[config.mk]
export PLATFORM = ihp-sg13g2
export DESIGN_NAME = alu_event_core_flat
export DESIGN_NICKNAME = d
export VERILOG_FILES = /design/src/rtl/alu_pkg.sv /design/src/rtl/alu_event_core_if.sv /design/src/rtl/alu_evt_table.sv /design/src/rtl/alu_event_core.sv /design/src/flat_wrapper.sv
export SDC_FILE = /design/constraint.sdc
export NUM_CORES = 1
export LEC_CHECK = 0
export ABC_CLOCK_PERIOD_IN_PS = 2110
export BUFFER_PORTS_ARGS = -buffer_cell sg13g2_buf_4
export CORE_ASPECT_RATIO = 0.9
export CORE_MARGIN = 20
export CORE_UTILIZATION = 45
export CTS_BUF_LIST = sg13g2_buf_8
export CTS_CLUSTER_SIZE = 4
export DETAILED_ROUTE_END_ITERATION = 10
export PLACE_DENSITY = 0.65
export SLEW_MARGIN = 20
export SYNTH_ARGS = -nofsm -noshare
export SYNTH_HDL_FRONTEND = slang
export SYNTH_HIERARCHICAL = 1
export SYNTH_SLANG_ARGS = --single-unit
[constraint.sdc]
create_clock -name clk -period 2.11 [get_ports clk]
set_clock_uncertainty 0.1 [all_clocks]
set_input_delay 0.211 -clock clk [delete_from_list [all_inputs] [get_ports clk]]
set_output_delay 0.211 -clock clk [all_outputs]
set_load 0.01 [all_outputs]
[src/rtl/alu_pkg.sv]
// Shared types, opcode encodings and the bitwise result function for the
// dual-mode logic ALU and its event tables.
package alu_pkg;

  localparam int ALU_W = 8;

  typedef logic [1:0] op_t;

  typedef enum logic {MODE_A = 1'b0, MODE_B = 1'b1} mode_e;

  typedef struct packed {
    logic             valid;
    op_t              op;
    logic [ALU_W-1:0] val;
  } evt_entry_t;

  localparam op_t OP_A_AND  = 2'b00;
  localparam op_t OP_A_NAND = 2'b01;
  localparam op_t OP_A_OR   = 2'b10;
  localparam op_t OP_A_XOR  = 2'b11;
  localparam op_t OP_B_XNOR = 2'b00;
  localparam op_t OP_B_AND  = 2'b01;
  localparam op_t OP_B_NOR  = 2'b10;
  localparam op_t OP_B_OR   = 2'b11;

  function automatic logic [ALU_W-1:0] alu_calc(mode_e mode, op_t op,
                                                logic [ALU_W-1:0] a,
                                                logic [ALU_W-1:0] b);
    logic [ALU_W-1:0] r;
    r = '0;
    if (mode == MODE_A) begin
      case (op)
        OP_A_AND:  r = a & b;
        OP_A_NAND: r = ~(a & b);
        OP_A_OR:   r = a | b;
        default:   r = a ^ b;
      endcase
    end else begin
      case (op)
        OP_B_XNOR: r = ~(a ^ b);
        OP_B_AND:  r = a & b;
        OP_B_NOR:  r = ~(a | b);
        default:   r = a | b;
      endcase
    end
    return r;
  endfunction

endpackage

[src/rtl/alu_event_core_if.sv]
// ALU operand/result bus plus event-table configuration port.
// Handshake: none -- alu_enable qualifies a compute cycle, cfg_we a table
// write; both are sampled on every rising clock edge with no back-pressure.
interface alu_event_core_if #(
  parameter int DATA_W  = 8,
  parameter int NUM_EVT = 4
);
  localparam int IDX_W = (NUM_EVT > 1) ? $clog2(NUM_EVT) : 1;

  logic              alu_enable;
  logic              alu_enable_a;
  logic              alu_enable_b;
  logic [1:0]        alu_op_a;
  logic [1:0]        alu_op_b;
  logic [DATA_W-1:0] alu_in_a;
  logic [DATA_W-1:0] alu_in_b;
  logic              alu_irq_clr;
  logic              cfg_we;
  logic              cfg_mode;
  logic [IDX_W-1:0]  cfg_idx;
  logic              cfg_valid;
  logic [1:0]        cfg_op;
  logic [DATA_W-1:0] cfg_val;
  logic [DATA_W-1:0] alu_out;
  logic              alu_irq;
  logic              alu_err;

  modport master (
    output alu_enable, alu_enable_a, alu_enable_b, alu_op_a, alu_op_b,
           alu_in_a, alu_in_b, alu_irq_clr,
           cfg_we, cfg_mode, cfg_idx, cfg_valid, cfg_op, cfg_val,
    input  alu_out, alu_irq, alu_err
  );

  modport slave (
    input  alu_enable, alu_enable_a, alu_enable_b, alu_op_a, alu_op_b,
           alu_in_a, alu_in_b, alu_irq_clr,
           cfg_we, cfg_mode, cfg_idx, cfg_valid, cfg_op, cfg_val,
    output alu_out, alu_irq, alu_err
  );

endinterface

[src/rtl/alu_evt_table.sv]
// One mode's event table: NUM_EVT programmable {valid, op, val} entries and
// a combinational "any valid entry equals {op, result}" match.
module alu_evt_table
  import alu_pkg::*;
#(
  parameter int NUM_EVT = 4,
  parameter int IDX_W   = 2
) (
  input  logic             clk,
  input  logic             rst_n,
  input  logic             we,
  input  logic [IDX_W-1:0] idx,
  input  evt_entry_t       wr_entry,
  input  op_t              op,
  input  logic [ALU_W-1:0] result,
  output logic             match
);

  evt_entry_t tbl [NUM_EVT];

  // Out-of-range indices only exist for non power-of-two tables; drop them.
  always_ff @(posedge clk or negedge rst_n) begin
    if (!rst_n) begin
      for (int i = 0; i < NUM_EVT; i++) tbl[i] <= '0;
    end else if (we && (int'(idx) < NUM_EVT)) begin
      tbl[idx] <= wr_entry;
    end
  end

  always_comb begin
    match = 1'b0;
    for (int i = 0; i < NUM_EVT; i++) begin
      if (tbl[i].valid && (tbl[i].op == op) && (tbl[i].val == result))
        match = 1'b1;
    end
  end

endmodule

[src/rtl/alu_event_core.sv]
// Dual-mode 8-bit logic ALU with registered result, illegal-select flag and
// a sticky interrupt raised when {op, result} hits the active mode's table.
module alu_event_core
  import alu_pkg::*;
#(
  parameter int DATA_W  = ALU_W,
  parameter int NUM_EVT = 4
) (
  input logic clk,
  input logic rst_n,
  alu_event_core_if.slave bus
);

  localparam int IDX_W = (NUM_EVT > 1) ? $clog2(NUM_EVT) : 1;

  logic              legal;
  logic              illegal;
  mode_e             mode;
  op_t               active_op;
  logic [DATA_W-1:0] result;
  logic              match_a;
  logic              match_b;
  logic              hit;
  evt_entry_t        wr_entry;
  logic [DATA_W-1:0] out_q;
  logic              irq_q;
  logic              err_q;

  assign legal     = bus.alu_enable && (bus.alu_enable_a ^ bus.alu_enable_b);
  assign illegal   = bus.alu_enable && !(bus.alu_enable_a ^ bus.alu_enable_b);
  assign mode      = bus.alu_enable_b ? MODE_B : MODE_A;
  assign active_op = (mode == MODE_B) ? bus.alu_op_b : bus.alu_op_a;
  assign result    = alu_calc(mode, active_op, bus.alu_in_a, bus.alu_in_b);
  assign wr_entry  = '{valid: bus.cfg_valid, op: bus.cfg_op, val: bus.cfg_val};

  alu_evt_table #(.NUM_EVT(NUM_EVT), .IDX_W(IDX_W)) u_tbl_a (
    .clk      (clk),
    .rst_n    (rst_n),
    .we       (bus.cfg_we && (bus.cfg_mode == MODE_A)),
    .idx      (bus.cfg_idx),
    .wr_entry (wr_entry),
    .op       (active_op),
    .result   (result),
    .match    (match_a)
  );

  alu_evt_table #(.NUM_EVT(NUM_EVT), .IDX_W(IDX_W)) u_tbl_b (
    .clk      (clk),
    .rst_n    (rst_n),
    .we       (bus.cfg_we && (bus.cfg_mode == MODE_B)),
    .idx      (bus.cfg_idx),
    .wr_entry (wr_entry),
    .op       (active_op),
    .result   (result),
    .match    (match_b)
  );

  // Only the active mode's table counts, and only on a legal cycle.
  assign hit = legal && ((mode == MODE_B) ? match_b : match_a);

  always_ff @(posedge clk or negedge rst_n) begin
    if (!rst_n) begin
      out_q <= '0;
      irq_q <= 1'b0;
      err_q <= 1'b0;
    end else begin
      if (legal) out_q <= result;
      err_q <= illegal;
      // A match outranks a same-cycle clear.
      if (hit)                  irq_q <= 1'b1;
      else if (bus.alu_irq_clr) irq_q <= 1'b0;
    end
  end

  assign bus.alu_out = out_q;
  assign bus.alu_irq = irq_q;
  assign bus.alu_err = err_q;

endmodule
[src/flat_wrapper.sv]
// flat-port wrapper written by rule: the top's interface ports become plain ports
module alu_event_core_flat import alu_pkg::*;
#(
  parameter int DATA_W  = ALU_W,
  parameter int NUM_EVT = 4
)
  (clk, rst_n, bus_alu_enable, bus_alu_enable_a, bus_alu_enable_b, bus_alu_op_a, bus_alu_op_b, bus_alu_in_a, bus_alu_in_b, bus_alu_irq_clr, bus_cfg_we, bus_cfg_mode, bus_cfg_idx, bus_cfg_valid, bus_cfg_op, bus_cfg_val, bus_alu_out, bus_alu_irq, bus_alu_err);
  alu_event_core_if #(.DATA_W(DATA_W), .NUM_EVT(NUM_EVT)) bus_i ();
  input logic clk;
  input logic rst_n;
  input wire logic [$bits(bus_i.alu_enable)-1:0] bus_alu_enable;
  input wire logic [$bits(bus_i.alu_enable_a)-1:0] bus_alu_enable_a;
  input wire logic [$bits(bus_i.alu_enable_b)-1:0] bus_alu_enable_b;
  input wire logic [$bits(bus_i.alu_op_a)-1:0] bus_alu_op_a;
  input wire logic [$bits(bus_i.alu_op_b)-1:0] bus_alu_op_b;
  input wire logic [$bits(bus_i.alu_in_a)-1:0] bus_alu_in_a;
  input wire logic [$bits(bus_i.alu_in_b)-1:0] bus_alu_in_b;
  input wire logic [$bits(bus_i.alu_irq_clr)-1:0] bus_alu_irq_clr;
  input wire logic [$bits(bus_i.cfg_we)-1:0] bus_cfg_we;
  input wire logic [$bits(bus_i.cfg_mode)-1:0] bus_cfg_mode;
  input wire logic [$bits(bus_i.cfg_idx)-1:0] bus_cfg_idx;
  input wire logic [$bits(bus_i.cfg_valid)-1:0] bus_cfg_valid;
  input wire logic [$bits(bus_i.cfg_op)-1:0] bus_cfg_op;
  input wire logic [$bits(bus_i.cfg_val)-1:0] bus_cfg_val;
  output wire logic [$bits(bus_i.alu_out)-1:0] bus_alu_out;
  output wire logic [$bits(bus_i.alu_irq)-1:0] bus_alu_irq;
  output wire logic [$bits(bus_i.alu_err)-1:0] bus_alu_err;
  assign bus_i.alu_enable = bus_alu_enable;
  assign bus_i.alu_enable_a = bus_alu_enable_a;
  assign bus_i.alu_enable_b = bus_alu_enable_b;
  assign bus_i.alu_op_a = bus_alu_op_a;
  assign bus_i.alu_op_b = bus_alu_op_b;
  assign bus_i.alu_in_a = bus_alu_in_a;
  assign bus_i.alu_in_b = bus_alu_in_b;
  assign bus_i.alu_irq_clr = bus_alu_irq_clr;
  assign bus_i.cfg_we = bus_cfg_we;
  assign bus_i.cfg_mode = bus_cfg_mode;
  assign bus_i.cfg_idx = bus_cfg_idx;
  assign bus_i.cfg_valid = bus_cfg_valid;
  assign bus_i.cfg_op = bus_cfg_op;
  assign bus_i.cfg_val = bus_cfg_val;
  assign bus_alu_out = bus_i.alu_out;
  assign bus_alu_irq = bus_i.alu_irq;
  assign bus_alu_err = bus_i.alu_err;
  alu_event_core #(.DATA_W(DATA_W), .NUM_EVT(NUM_EVT)) u_core (.clk(clk), .rst_n(rst_n), .bus(bus_i));
endmodule
== After elaboration in Yosys (flattened, before gate mapping) ==
Cells that the tools add are included.

* Output and inout port bits: 10
* Bits of input ports: 41
* Flip-flop bits (word level): 98
* Word-level logic and storage cells: 101

* Eq/ne operators: 18
* Multiplexer cells: 20
* Bitwise operators: 9
* Order comparisons: 2
* Reductions and logical operators: 25

{| class="wikitable"
|+ Operator list
! operator !! number
|-
| $bwmux W44 || 2
|-
| $eq A8 B8 Y1 || 8
|-
| $pmux W8 S3 || 2
|-
| $not A8 Y8 || 3
|-
| $demux W11 S2 || 1
|-
| $logic_and A1 B1 Y1 || 22
|-
| $eq A2 B2 Y1 || 8
|-
| $mux W1 || 12
|-
| $mux W11 || 1
|-
| $and A8 B8 Y8 || 1
|-
| $mux W8 || 1
|-
| $or A8 B8 Y8 || 1
|-
| $xor A8 B8 Y8 || 1
|-
| $ge A3 B3 Y1 const B || 1
|-
| $lt A3 B1 Y1 const B || 1
|-
| $not A2 Y3 || 1
|-
| $eq A2 B1 Y1 const B || 1
|-
| $eq A2 B2 Y1 const B || 1
|-
| $logic_not A2 Y1 || 1
|-
| $mux W2 || 1
|-
| $reduce_bool A2 Y1 || 1
|-
| $logic_not A1 Y1 || 1
|-
| $not A1 Y1 || 1
|-
| $xor A1 B1 Y1 || 1
|}

== Longest topological paths before layout ==
Gate-level depths: netlist (run 1).

* Word-level depth: 14
* Depth in mapped cells: 12
* Mapped depth without buffers: 11

== Modules after synthesis ==
Netlist (run 1), hierarchy kept.

{| class="wikitable"
|+ By module, submodules not included
! module !! times used !! area an instance (µm²) !! cells an instance !! seq. area each (µm²)
|-
| alu_evt_table || 2 || 3,853.8 || 155 || 2,155.5
|-
| alu_event_core || 1 || 1,654.7 || 116 || 489.9
|}

== Worst setup path before layout (run 1) ==
No wires, ideal clock.

* Path type: input-to-reg
* Start: input port bus_alu_op_a[0]
* End: register u_core.irq_q, in the netlist u_core/bus.alu_irq
* Cell stages on the path: 11
* Buffers on the path: 1
* Library setup time: 130 ps
* Slack: 160 ps
* Required time: 1,880 ps
* Data arrival time: 1,720 ps
* Path through: buf_8 nor2b_1 a21o_1 a221oi_1 xnor2_1 nand4_1 nor3_1 or4_1 and2_1 a21oi_1 o21ai_1

* Cells in the longest elaborated chain, start to end: 13
* Elaborated cells between the ends (all ways): 51
* Those cells by class: 18 x eq/ne; 14 x mux; 19 x reduce/logical

{| class="wikitable"
|+ Ends and longest elaborated chain
! what !! line !! RTL
|-
| start: declaration || flat_wrapper.sv:14 || <nowiki>input wire logic [$bits(bus_i.alu_op_a)-1:0] bus_alu_op_a;</nowiki>
|-
| $mux W2 * || alu_event_core.sv:32 || <nowiki>assign active_op = (mode == MODE_B) ? bus.alu_op_b : bus.alu_op_a;</nowiki>
|-
| $eq A2 B2 Y1, or another cell as far along || alu_pkg.sv:32, alu_pkg.sv:39 ||
|-
| $pmux W8 S3 (on tied branches) || alu_pkg.sv:32, alu_pkg.sv:39 ||
|-
| $mux W8 * || alu_pkg.sv:31 || <nowiki>if (mode == MODE_A) begin</nowiki>
|-
| via u_core.result[2] || alu_event_core.sv:20 || <nowiki>logic [DATA_W-1:0] result;</nowiki>
|-
| $eq A8 B8 Y1 || alu_evt_table.sv:33 || <nowiki>if (tbl[i].valid && (tbl[i].op == op) && (tbl[i].val == result))</nowiki>
|-
| $logic_and A1 B1 Y1 || alu_evt_table.sv:33 ||
|-
| $mux W1 (3 in a row) || alu_evt_table.sv:33 ||
|-
| $mux W1 * || alu_evt_table.sv:33 ||
|-
| via u_core.match_b || alu_event_core.sv:22 || <nowiki>logic match_b;</nowiki>
|-
| $mux W1 * || alu_event_core.sv:59 || <nowiki>assign hit = legal && ((mode == MODE_B) ? match_b : match_a);</nowiki>
|-
| $logic_and A1 B1 Y1 * || alu_event_core.sv:59 ||
|-
| $mux W1 / $reduce_bool A2 Y1 (equally long branches) || -- ||
|-
| end signal: assignment || alu_event_core.sv:64 || <nowiki>irq_q <= 1'b0;</nowiki>
|-
| end signal: assignment || alu_event_core.sv:70 || <nowiki>if (hit) irq_q <= 1'b1;</nowiki>
|-
| end signal: assignment || alu_event_core.sv:71 || <nowiki>else if (bus.alu_irq_clr) irq_q <= 1'b0;</nowiki>
|-
| end: declaration || alu_event_core.sv:26 || <nowiki>logic irq_q;</nowiki>
|}

Mark *: on every way through the listed nets, which the timed path passes. The rest lies on a longest branch.
A chain may end at the register's enable or synchronous reset.

== Worst setup path after layout (run 1) ==
* Start: input port bus_alu_op_b[0]
* End: register u_core.irq_q, in the netlist u_core/bus.alu_irq

* Cells in the longest elaborated chain, start to end: 13
* Elaborated cells between the ends (all ways): 51
* Those cells by class: 18 x eq/ne; 14 x mux; 19 x reduce/logical

{| class="wikitable"
|+ Ends and longest elaborated chain
! what !! line !! RTL
|-
| start: declaration || flat_wrapper.sv:15 || <nowiki>input wire logic [$bits(bus_i.alu_op_b)-1:0] bus_alu_op_b;</nowiki>
|-
| $mux W2 * || alu_event_core.sv:32 ||
|-
| $eq A2 B2 Y1, or another cell as far along || alu_pkg.sv:32, alu_pkg.sv:39 ||
|-
| $pmux W8 S3 (on tied branches) || alu_pkg.sv:32, alu_pkg.sv:39 ||
|-
| $mux W8 * || alu_pkg.sv:31 ||
|-
| via u_core.result[3] || alu_event_core.sv:20 ||
|-
| $eq A8 B8 Y1 || alu_evt_table.sv:33 ||
|-
| $logic_and A1 B1 Y1 || alu_evt_table.sv:33 ||
|-
| $mux W1 (3 in a row) || alu_evt_table.sv:33 ||
|-
| $mux W1 * || alu_evt_table.sv:33 ||
|-
| via u_core.match_b || alu_event_core.sv:22 ||
|-
| $mux W1 * || alu_event_core.sv:59 ||
|-
| $logic_and A1 B1 Y1 * || alu_event_core.sv:59 ||
|-
| $mux W1 / $reduce_bool A2 Y1 (equally long branches) || -- ||
|}

Marks and branches as above.

==> results of run 1 <==
[cell usage in the layout, fill, tap and decap left out, types with 3 or more instances in the layout]
| cell type | n |
|---|---|
| sg13g2_a21o_1 | 8 |
| sg13g2_a21oi_1 | 10 |
| sg13g2_and2_1 | 4 |
| sg13g2_buf_1 | 33 |
| sg13g2_buf_2 | 10 |
| sg13g2_buf_4 | 50 |
| sg13g2_buf_8 | 17 |
| sg13g2_dfrbpq_1 | 98 |
| sg13g2_inv_1 | 17 |
| sg13g2_mux2_1 | 104 |
| sg13g2_nand2_1 | 8 |
| sg13g2_nand2b_1 | 3 |
| sg13g2_nand3_1 | 13 |
| sg13g2_nand4_1 | 16 |
| sg13g2_nor2_1 | 6 |
| sg13g2_nor2b_1 | 3 |
| sg13g2_nor3_1 | 22 |
| sg13g2_nor3_2 | 4 |
| sg13g2_o21ai_1 | 11 |
| sg13g2_or2_1 | 7 |
| sg13g2_xnor2_1 | 81 |
[worst max-delay path, cell delays in order]
cell	delay [ns]
sg13g2_buf_4	0.09
sg13g2_and2_1	0.19
sg13g2_a21oi_1	0.11
sg13g2_o21ai_1	0.06
sg13g2_a21o_1	0.31
sg13g2_xnor2_1	0.16
sg13g2_nand4_1	0.24
sg13g2_nor3_1	0.12
sg13g2_or4_1	0.12
sg13g2_and2_1	0.09
sg13g2_a21oi_1	0.03
sg13g2_o21ai_1	0.08
[per-stage QoR]
step / hold slack, ns / instances / power (mW)
after global routing: 0.0142 / 535 / 5.26
after global placement: 0.211 / 504 / 4.01
after CTS: 0.0221 / 535 / 5.10
after detailed placement: 0.212 / 504 / 4.02
final: 0.0311 / 535 / 5.08
after floorplan: 0.192 / 426 / 3.71
[cell families after synthesis]
group           synth area share (%)
mux                             20.2
simple gates                    9.22
flops                           51.3
compound gates                  3.43
buf+inv                         3.35
xor+xnor                        12.6
[final timing paths]
check | end | startpoint | depth (start not counted) | slack (ns)
setup / recovery | u_core/bus.alu_irq | bus_alu_op_b[0] | 12 | 0.29
hold reg to reg | u_core/bus.alu_out[0] | u_core/bus.alu_out[0] | 1 | 0.22
min in group asynchronous | u_core/u_tbl_b/tbl[6] | rst_n | 1 | 0.10
setup reg to reg | u_core/bus.alu_irq | u_core/u_tbl_b/tbl[40] | 7 | 0.86
hold / removal | u_core/bus.alu_err | bus_alu_enable | 2 | 0.03
max in group asynchronous | u_core/u_tbl_a/tbl[24] | rst_n | 4 | 1.11
[metal layers]
layer   track usage [%]  routed length, µm  vias up
Metal1                -                  -     1795
Metal2             17.1               8920     1656
Metal3             12.7               8610       47
Metal4           0.0397                227        0
Metal5                0                  0        -
[area by class of cell]
cell class,instances,area share [%]
multi-input combinational,306,39.9
clock buffer,17,3.77
inverter,7,0.495
clock inverter,14,0.717
sequential,98,45.1
timing repair buffer,93,9.93
[where the power goes]
part           switching [mW]  total, mW  internal, mW
clock                   0.470       1.08         0.607
combinational           0.344      0.822         0.478
sequential              0.168       3.18          3.01
[sequential cells by signal, summed over array words and instances (netlist names)]
name,count
u_core/u_tbl_a/tbl,44
u_core/bus.alu_err,1
u_core/bus.alu_irq,1
u_core/bus.alu_out,8
u_core/u_tbl_b/tbl,44
==> results_dict.tcl, run 1 <==
set metrics [dict create \
    final_period_utilization_pct 86.3 \
    layout.core_utilization_pct 53.0 \
    area.growth.synth_to_final_pct 13.6 \
    pre_cts_ws_ns 0.0508 \
    tritoncts_num_sinks 98 \
    share_of_layout_cells_above_drive_strength_1_pct 16.1 \
    worst_slew_margin_rel_pct 85.2 \
    routabilityCongestion 0.487 \
    cts_hold_buf 0 \
    clk_path_buf_depth 2 \
    ir_drop_uv 6990 \
    worstPathArrival_ns 1.82 \
    grt_max_degree 17 \
    timing.critical_path.to_type "flop" \
    tightest_slew_ns 0.372 \
    placedInstanceArea_um2 10200 \
    yosys.cell_types.count 27 \
    post-synth-top-area-fraction_pct 51.3 \
    postCtsSetupRepairBufs 0 \
    seq_area_um2 4800 \
    layout.cell_area.non_filler_um2 10600 \
    detail-route-antenna-nets 0 \
    final-hold-violation-count 0 \
    clkSlewWorstSetupHoldPaths_ns 0.03 \
    synth.cell_area_um2 9360 \
    die_width_um 192 \
    setup-tns-final_ns 0 \
    postSynthNetCount 467 \
    ys_warn_count 6 \
    grt_first_pass_wirelength_um 27600 \
    die_area_um2 34000 \
    clock_network_latency_to_the_later_pin_of_the_worst_skew_pair_ns 0.23 \
    post_cts.resized_instances 0 \
    hold_class "in2reg" \
    die_h_um 177 \
    number_of_filler_cells_placed_in_the_layout 1061 \
    cell_type_contributing_the_most_total_cell_area_after_synthesis "sg13g2_dfrbpq_1" \
    setup_slack_ns 0.288 \
    fp.coreArea_um2 20100 \
    drtPass1Iterations 4 \
    timing_max_transition_violations_final 0 \
    area_used_by_multi_input_combinational_logic_um2 4250 \
    synth_cells 426 \
    portBuffers 50 \
    route.detailed.vias_per_inst 6.54 \
    detailed_place_hpwl_um 13800 \
    power.density_nw_per_um2 477 \
    synth_flop_cell "sg13g2_dfrbpq_1" \
    finalNetCount 564 \
    final.min_clock_period_ns 1.82 \
    drt-initial-drc-count 152 \
    start_util_pct 46.7 \
    vias 3498 \
    synth_common_cells "sg13g2_mux2_1, sg13g2_dfrbpq_1, sg13g2_xnor2_1" \
    ys_seq_elements 98 \
    tritoncts.num_buffers 17 \
    routed_length_per_instance_um 33.2 \
    antenna_found_initial 0 \
    final-setup-viol-count 0 \
    grt_use_total_pct 7.35 \
    failed_checks "fanout limit" \
    post_synth_main_area_contributors "sg13g2_dfrbpq_1, sg13g2_mux2_1, sg13g2_xnor2_1" \
    postSynthAreaPerCell_um2 22.0 \
    antenna_cells_inserted 0 \
    timing.critical_path.required_ns 2.11 \
    grt_pass1_vias 3862 \
    ios 51 \
    yosysMostFrequentCell "sg13g2_mux2_1" \
    cts_tree "built" \
    cts_max_level 4 \
    drv_fanout 1 \
    outcome "finished, violations left" \
    drcViolationCount 0 \
    maxClockFrequency_ghz 0.549 \
    rsz_0062_raised_after_global_routing "no" \
    startpoint_class_of_the_critical_path "input pin" \
    taps 0 \
    cp_max_fo 8 \
    crit_type "in2reg" \
    grt_overflow_total 0 \
    row_count 35 \
    synth_seq_area_share_pct 51.3 \
    total_wire_length_after_detailed_routing_um 17800 \
    timing.max_cap.violations 0 \
    static-leakage-power_nw 665 \
    cts_root_buffer "sg13g2_buf_8" \
]
(Power assumes the default switching activity.)
==> inputs of run 2 (changes only) <==
CORE_UTILIZATION = 35   (was 45)
PLACE_DENSITY = 0.53   (was 0.65)
==> run 2 against run 1 <==
Net effect:
- the flow still finishes with violations (fanout limit)
- non-clock buffer count increased by 3
- fmax increased by 0.68%
- wire length increased by 5.3%
- first-iteration DRC count decreased by 31%
- largest power group unchanged
- highest routed layer is now Metal5
==> results_dict.tcl, run 2 (same netlist as run 1, synthesis figures left out) <==
set metrics [dict create \
    outcome "finished, violations left" \
    failed_checks "fanout limit" \
    routabilityCongestion 0.487 \
    ir_drop_uv 3830 \
    power.density_nw_per_um2 477 \
    min_from "bus_alu_enable" \
    worst_slew_margin_rel_pct 80.7 \
    fp.coreArea_um2 26000 \
    final-setup-viol-count 0 \
    critical-path-slowest-cell "sg13g2_nand4_1" \
    worst-r2r-cell-count 7 \
    startpoint_class_of_the_critical_path "input pin" \
    ios 51 \
    final.min_clock_period_ns 1.81 \
    tritoncts_num_sinks 98 \
    timing.critical_path.to_type "flop" \
    drcViolationCount 0 \
    routed_length_per_instance_um 34.8 \
    timing_max_transition_violations_final 0 \
    setup-tns-final_ns 0 \
    hold_class "in2reg" \
    detail-route-antenna-nets 0 \
    fraction_of_metal4_tracks_used_by_global_routing_pct 0 \
    drv_fanout 1 \
    finalNetCount 567 \
    vias 3443 \
    final_common_cell "sg13g2_mux2_1" \
    crit_type "in2reg" \
    timing.critical_path.required_ns 2.11 \
    cts_hold_buf 0 \
    maxClockFrequency_ghz 0.553 \
    antenna_cells_inserted 0 \
    grt_max_degree 17 \
    route.detailed.vias_per_inst 6.40 \
    whs_path_depth 2 \
    detailed_place_hpwl_um 14600 \
    grt_pass1_vias 3929 \
    rr_endpoint "u_core/bus.alu_irq" \
    regToRegStartpoint "u_core/u_tbl_b/tbl[5]" \
    portBuffers 50 \
    clkSlewWorstSetupHoldPaths_ns 0.03 \
    cts_max_level 4 \
    global_route.peak_usage_layer "Metal2" \
    layout.core_utilization_pct 41.2 \
    cp_max_fo 8 \
    cts_root_buffer "sg13g2_buf_8" \
    worstPathCellList "buf_4 -> buf_1 -> nor4_1 -> a21o_1 -> a221oi_1 -> buf_2 -> xnor2_1 -> nand4_1 -> nor3_1 -> or4_1 -> and2_1 -> a21oi_1 -> o21ai_1" \
    antenna_found_initial 0 \
    start_util_pct 36.0 \
    clk_path_buf_depth 2 \
    regToRegSetupSlack_ns 0.89 \
    drtPass1Iterations 6 \
    area.growth.synth_to_final_pct 14.4 \
    final_period_utilization_pct 85.8 \
    worst_hold_path.endpoint "u_core/bus.alu_err" \
    grt_overflow_total 0 \
    taps 0 \
    share_of_layout_cells_above_drive_strength_1_pct 17.1 \
    worstPathArrival_ns 1.81 \
    clock_network_latency_to_the_later_pin_of_the_worst_skew_pair_ns 0.23 \
    gr-usage-metal2_pct 13.8 \
    grt_first_pass_wirelength_um 28700 \
    cp_slowest_stage_delay_ns 0.23 \
    total_wire_length_after_detailed_routing_um 18700 \
    die_area_um2 41500 \
    timing.max_cap.violations 0 \
    grt_use_total_pct 6.23 \
    drt-initial-drc-count 105 \
    die_width_um 212 \
    postCtsSetupRepairBufs 0 \
    die_h_um 195 \
    tritoncts.num_buffers 17 \
    mostFrequentLayoutCells "sg13g2_mux2_1, sg13g2_dfrbpq_1, sg13g2_xnor2_1" \
    tightest_slew_ns 0.484 \
    final-hold-violation-count 0 \
    post_cts.resized_instances 0 \
    number_of_filler_cells_placed_in_the_layout 1555 \
    cts_tree "built" \
    rsz_0062_raised_after_global_routing "no" \
    static-leakage-power_nw 1030 \
    row_count 40 \
    grt_use_metal3_pct 11.3 \
]
## run 2: worst max path at each step
stage	startpoint	depth (start not counted)	slack, ns	end
2_1_floorplan	bus_alu_op_a[0]	11	0.16	u_core/bus.alu_irq
3_3_place_gp	bus_alu_op_b[1]	13	0.08	u_core/bus.alu_irq
3_5_place_dp	bus_alu_op_b[1]	13	0.09	u_core/bus.alu_irq
4_1_cts	bus_alu_op_b[1]	13	0.33	u_core/bus.alu_irq
5_1_grt	bus_alu_op_b[1]	13	0.17	u_core/bus.alu_irq
6_report	bus_alu_op_b[1]	13	0.30	u_core/bus.alu_irq
## run 2: metal layers
| layer | vias up | wire length (µm) |
|---|---|---|
| Metal1 | 1797 | - |
| Metal3 | 38 | 9140 |
| Metal5 | - | 7 |
| Metal2 | 1604 | 9360 |
| Metal4 | 4 | 196 |
## run 2: through the flow
stage / std cells / power [mW] / worst slack [ns] / cell area, µm² / hold WS (ns)
finish: 538 / 5.11 / 0.300 / 10700 / 0.0364
floorplan: 426 / 3.71 / 0.160 / 9360 / 0.192
detailed placement: 507 / 4.04 / 0.0930 / 10200 / 0.211
CTS: 538 / 5.14 / 0.331 / 10700 / 0.0233
global placement: 507 / 4.03 / 0.0799 / 10200 / 0.211
global route: 538 / 5.30 / 0.166 / 10700 / 0.0166
## run 2: final cells by class
class / instances / area (µm²) / area share [%]
Timing Repair Buffer: 96 / 1130 / 10.6
Clock buffer: 17 / 401 / 3.74
Sequential cell: 98 / 4800 / 44.8
Inverter: 7 / 52.6 / 0.491
Clock inverter: 14 / 76.2 / 0.712
Multi-Input combinational cell: 306 / 4250 / 39.7
## run 2: worst max-delay path, delay by kind of cell
kind	cells	cell delay, ns
and+or+nand+nor	5	0.66
buffers and inverters	3	0.43
AOI/OAI and AO/OA	4	0.38
xor gates and xnor gates	1	0.13
## run 2: power breakdown
part | total, mW | internal (mW) | switching, mW
Clock | 1.09 | 0.608 | 0.484
Sequential | 3.18 | 3.01 | 0.167
Combinational | 0.837 | 0.490 | 0.347
==> inputs of run 3 (changes only) <==
ABC_CLOCK_PERIOD_IN_PS = 2000   (was 2110)
clock period = 2 ns   (was 2.11 ns; I/O delays follow)
==> run 3 against run 2 <==
Net effect:
- the run still ends with fanout limit unresolved
- largest power group unchanged
- setup slack got worse by 0.029 ns
- global-route usage decreased by 0.12 points
- critical endpoint unchanged
- combinational power increased by 4.9%
- register-to-register slack got worse by 0.08 ns
- power increased by 5.2%
==> results_dict.tcl, run 3 (same netlist as run 1, synthesis figures left out) <==
set metrics [dict create \
    power.combinational.fraction_pct 16.3 \
    critical-path-slowest-cell "sg13g2_buf_2" \
    final_common_cell "sg13g2_mux2_1" \
    critical_path_start "bus_alu_op_b[0]" \
    timing.critical_path.buf_inv 4 \
    antenna_found_initial 0 \
    power.clock.fraction_pct 21.2 \
    cts_max_level 4 \
    total_wire_length_after_detailed_routing_um 18300 \
    rr_endpoint "u_core/bus.alu_irq" \
    grt_pass1_vias 3866 \
    setup-tns-final_ns 0 \
    timing.critical_path.max_delay_family "buffers and inverters" \
    grt_use_total_pct 6.11 \
    placedInstanceArea_um2 10300 \
    timing.max_cap.violations 0 \
    post_cts.resized_instances 0 \
    tightest_slew_ns 0.589 \
    finalNetCount 573 \
    fin_total_pwr_mw 5.37 \
    final.min_clock_period_ns 1.73 \
    outcome "finished, violations left" \
    intPower_mw 4.34 \
    share_of_layout_cells_above_drive_strength_1_pct 16.7 \
    failed_checks "fanout limit" \
    regToRegStartpoint "u_core/u_tbl_b/tbl[12]" \
    worstPathCellList "buf_4 -> buf_1 -> mux2_1 -> a221oi_1 -> a221oi_1 -> buf_2 -> buf_1 -> xnor2_1 -> nand3_1 -> nor3_1 -> or4_1 -> and2_1 -> a21oi_1 -> o21ai_1" \
    net_load_switching_power_mw 1.03 \
    portBuffers 50 \
    hold_class "in2reg" \
    worst-r2r-cell-count 7 \
    maxClockFrequency_ghz 0.579 \
    grt_overflow_total 0 \
    rsz_0062_raised_after_global_routing "no" \
    routed_length_per_instance_um 33.6 \
    die_area_um2 41500 \
    clkSlewWorstSetupHoldPaths_ns 0.03 \
    path_depth 14 \
    cp_max_fo 8 \
    timing.critical_path.required_ns 1.99 \
    tritoncts_num_sinks 98 \
    fp.coreArea_um2 26000 \
    area.growth.synth_to_final_pct 15.2 \
    timing_max_transition_violations_final 0 \
    cts_root_buffer "sg13g2_buf_8" \
    route.detailed.vias_per_inst 6.38 \
    regToRegSetupSlack_ns 0.81 \
    die_width_um 212 \
    clk_path_buf_depth 2 \
    power.density_nw_per_um2 498 \
    pwr-share-seq_pct 62.4 \
    detailed_place_hpwl_um 14400 \
    worstPathArrival_ns 1.72 \
    vias 3468 \
    timing.critical_path.to_type "flop" \
    detail-route-antenna-nets 0 \
    final_period_utilization_pct 86.4 \
    ir_drop_uv 3350 \
    clock_network_latency_to_the_later_pin_of_the_worst_skew_pair_ns 0.23 \
    cp_slowest_stage_delay_ns 0.19 \
    mostFrequentLayoutCells "sg13g2_mux2_1, sg13g2_dfrbpq_1, sg13g2_xnor2_1" \
    drt-initial-drc-count 101 \
    sw_frac_of_total_pct 19.2 \
    tritoncts.num_buffers 17 \
    cts_tree "built" \
    worst_slew_margin_rel_pct 76.5 \
    final-setup-viol-count 0 \
    row_count 40 \
    drtPass1Iterations 4 \
    taps 0 \
    final-hold-violation-count 0 \
    static-leakage-power_nw 1020 \
    ios 51 \
    antenna_cells_inserted 0 \
    layout.cell_area.non_filler_um2 10800 \
    grt_max_degree 17 \
    grt_first_pass_wirelength_um 28200 \
    worstSetupEndpoint "u_core/bus.alu_irq" \
    start_util_pct 36.0 \
    crit_type "in2reg" \
    drv_fanout 1 \
    drcViolationCount 0 \
    cts_hold_buf 0 \
    die_h_um 195 \
    postCtsSetupRepairBufs 0 \
    startpoint_class_of_the_critical_path "input pin" \
    routabilityCongestion 0.487 \
]
-- run 3: power by group through the flow --
stage	Combinational (mW)	Clock [mW]	Sequential [mW]
after global routing	0.962	1.24	3.39
after global placement	0.885	0	3.38
final	0.878	1.14	3.35
after CTS	0.890	1.16	3.36
after detailed placement	0.886	0	3.38
after floorplan	0.583	0	3.33
-- run 3: area by class of cell --
cell class | instances | area [µm²]
Clock buffer | 17 | 401
Sequential cell | 98 | 4800
Fill cell | 1548 | 15200
Clock inverter | 14 | 76.2
Inverter | 7 | 52.6
Multi-Input combinational cell | 306 | 4250
Timing Repair Buffer | 102 | 1200
-- run 3: worst min path at each step --
stage                           start                      to  slack, ns  cells past startpoint
2_1_floorplan          bus_alu_enable      u_core/bus.alu_err       0.19                      1
3_3_place_gp   u_core/u_tbl_b/tbl[10]  u_core/u_tbl_b/tbl[10]       0.21                      1
3_5_place_dp       u_core/bus.alu_irq      u_core/bus.alu_irq       0.20                      2
4_1_cts                bus_alu_enable      u_core/bus.alu_err      0.005                      2
5_1_grt                bus_alu_enable      u_core/bus.alu_err      0.002                      2
6_report               bus_alu_enable      u_core/bus.alu_err       0.02                      2
-- run 3: per-stage QoR --
step           setup slack (ns)  utilization, %  hold slack [ns]  cells
2_1_floorplan            0.0614               -            0.187    426
3_3_place_gp             0.0375            39.7            0.209    513
3_5_place_dp             0.0215            39.7            0.201    513
4_1_cts                   0.269            41.5          0.00532    544
5_1_grt                   0.123            41.5          0.00180    544
6_report                  0.272            41.5           0.0182    544
-- run 3: routing by layer --
metal	track usage (%)	share of wire, %	wire length [µm]
Metal5	0	0.011	2
Metal2	13.6	49	8970
Metal3	11.1	50	9140
Metal4	0	1.1	195
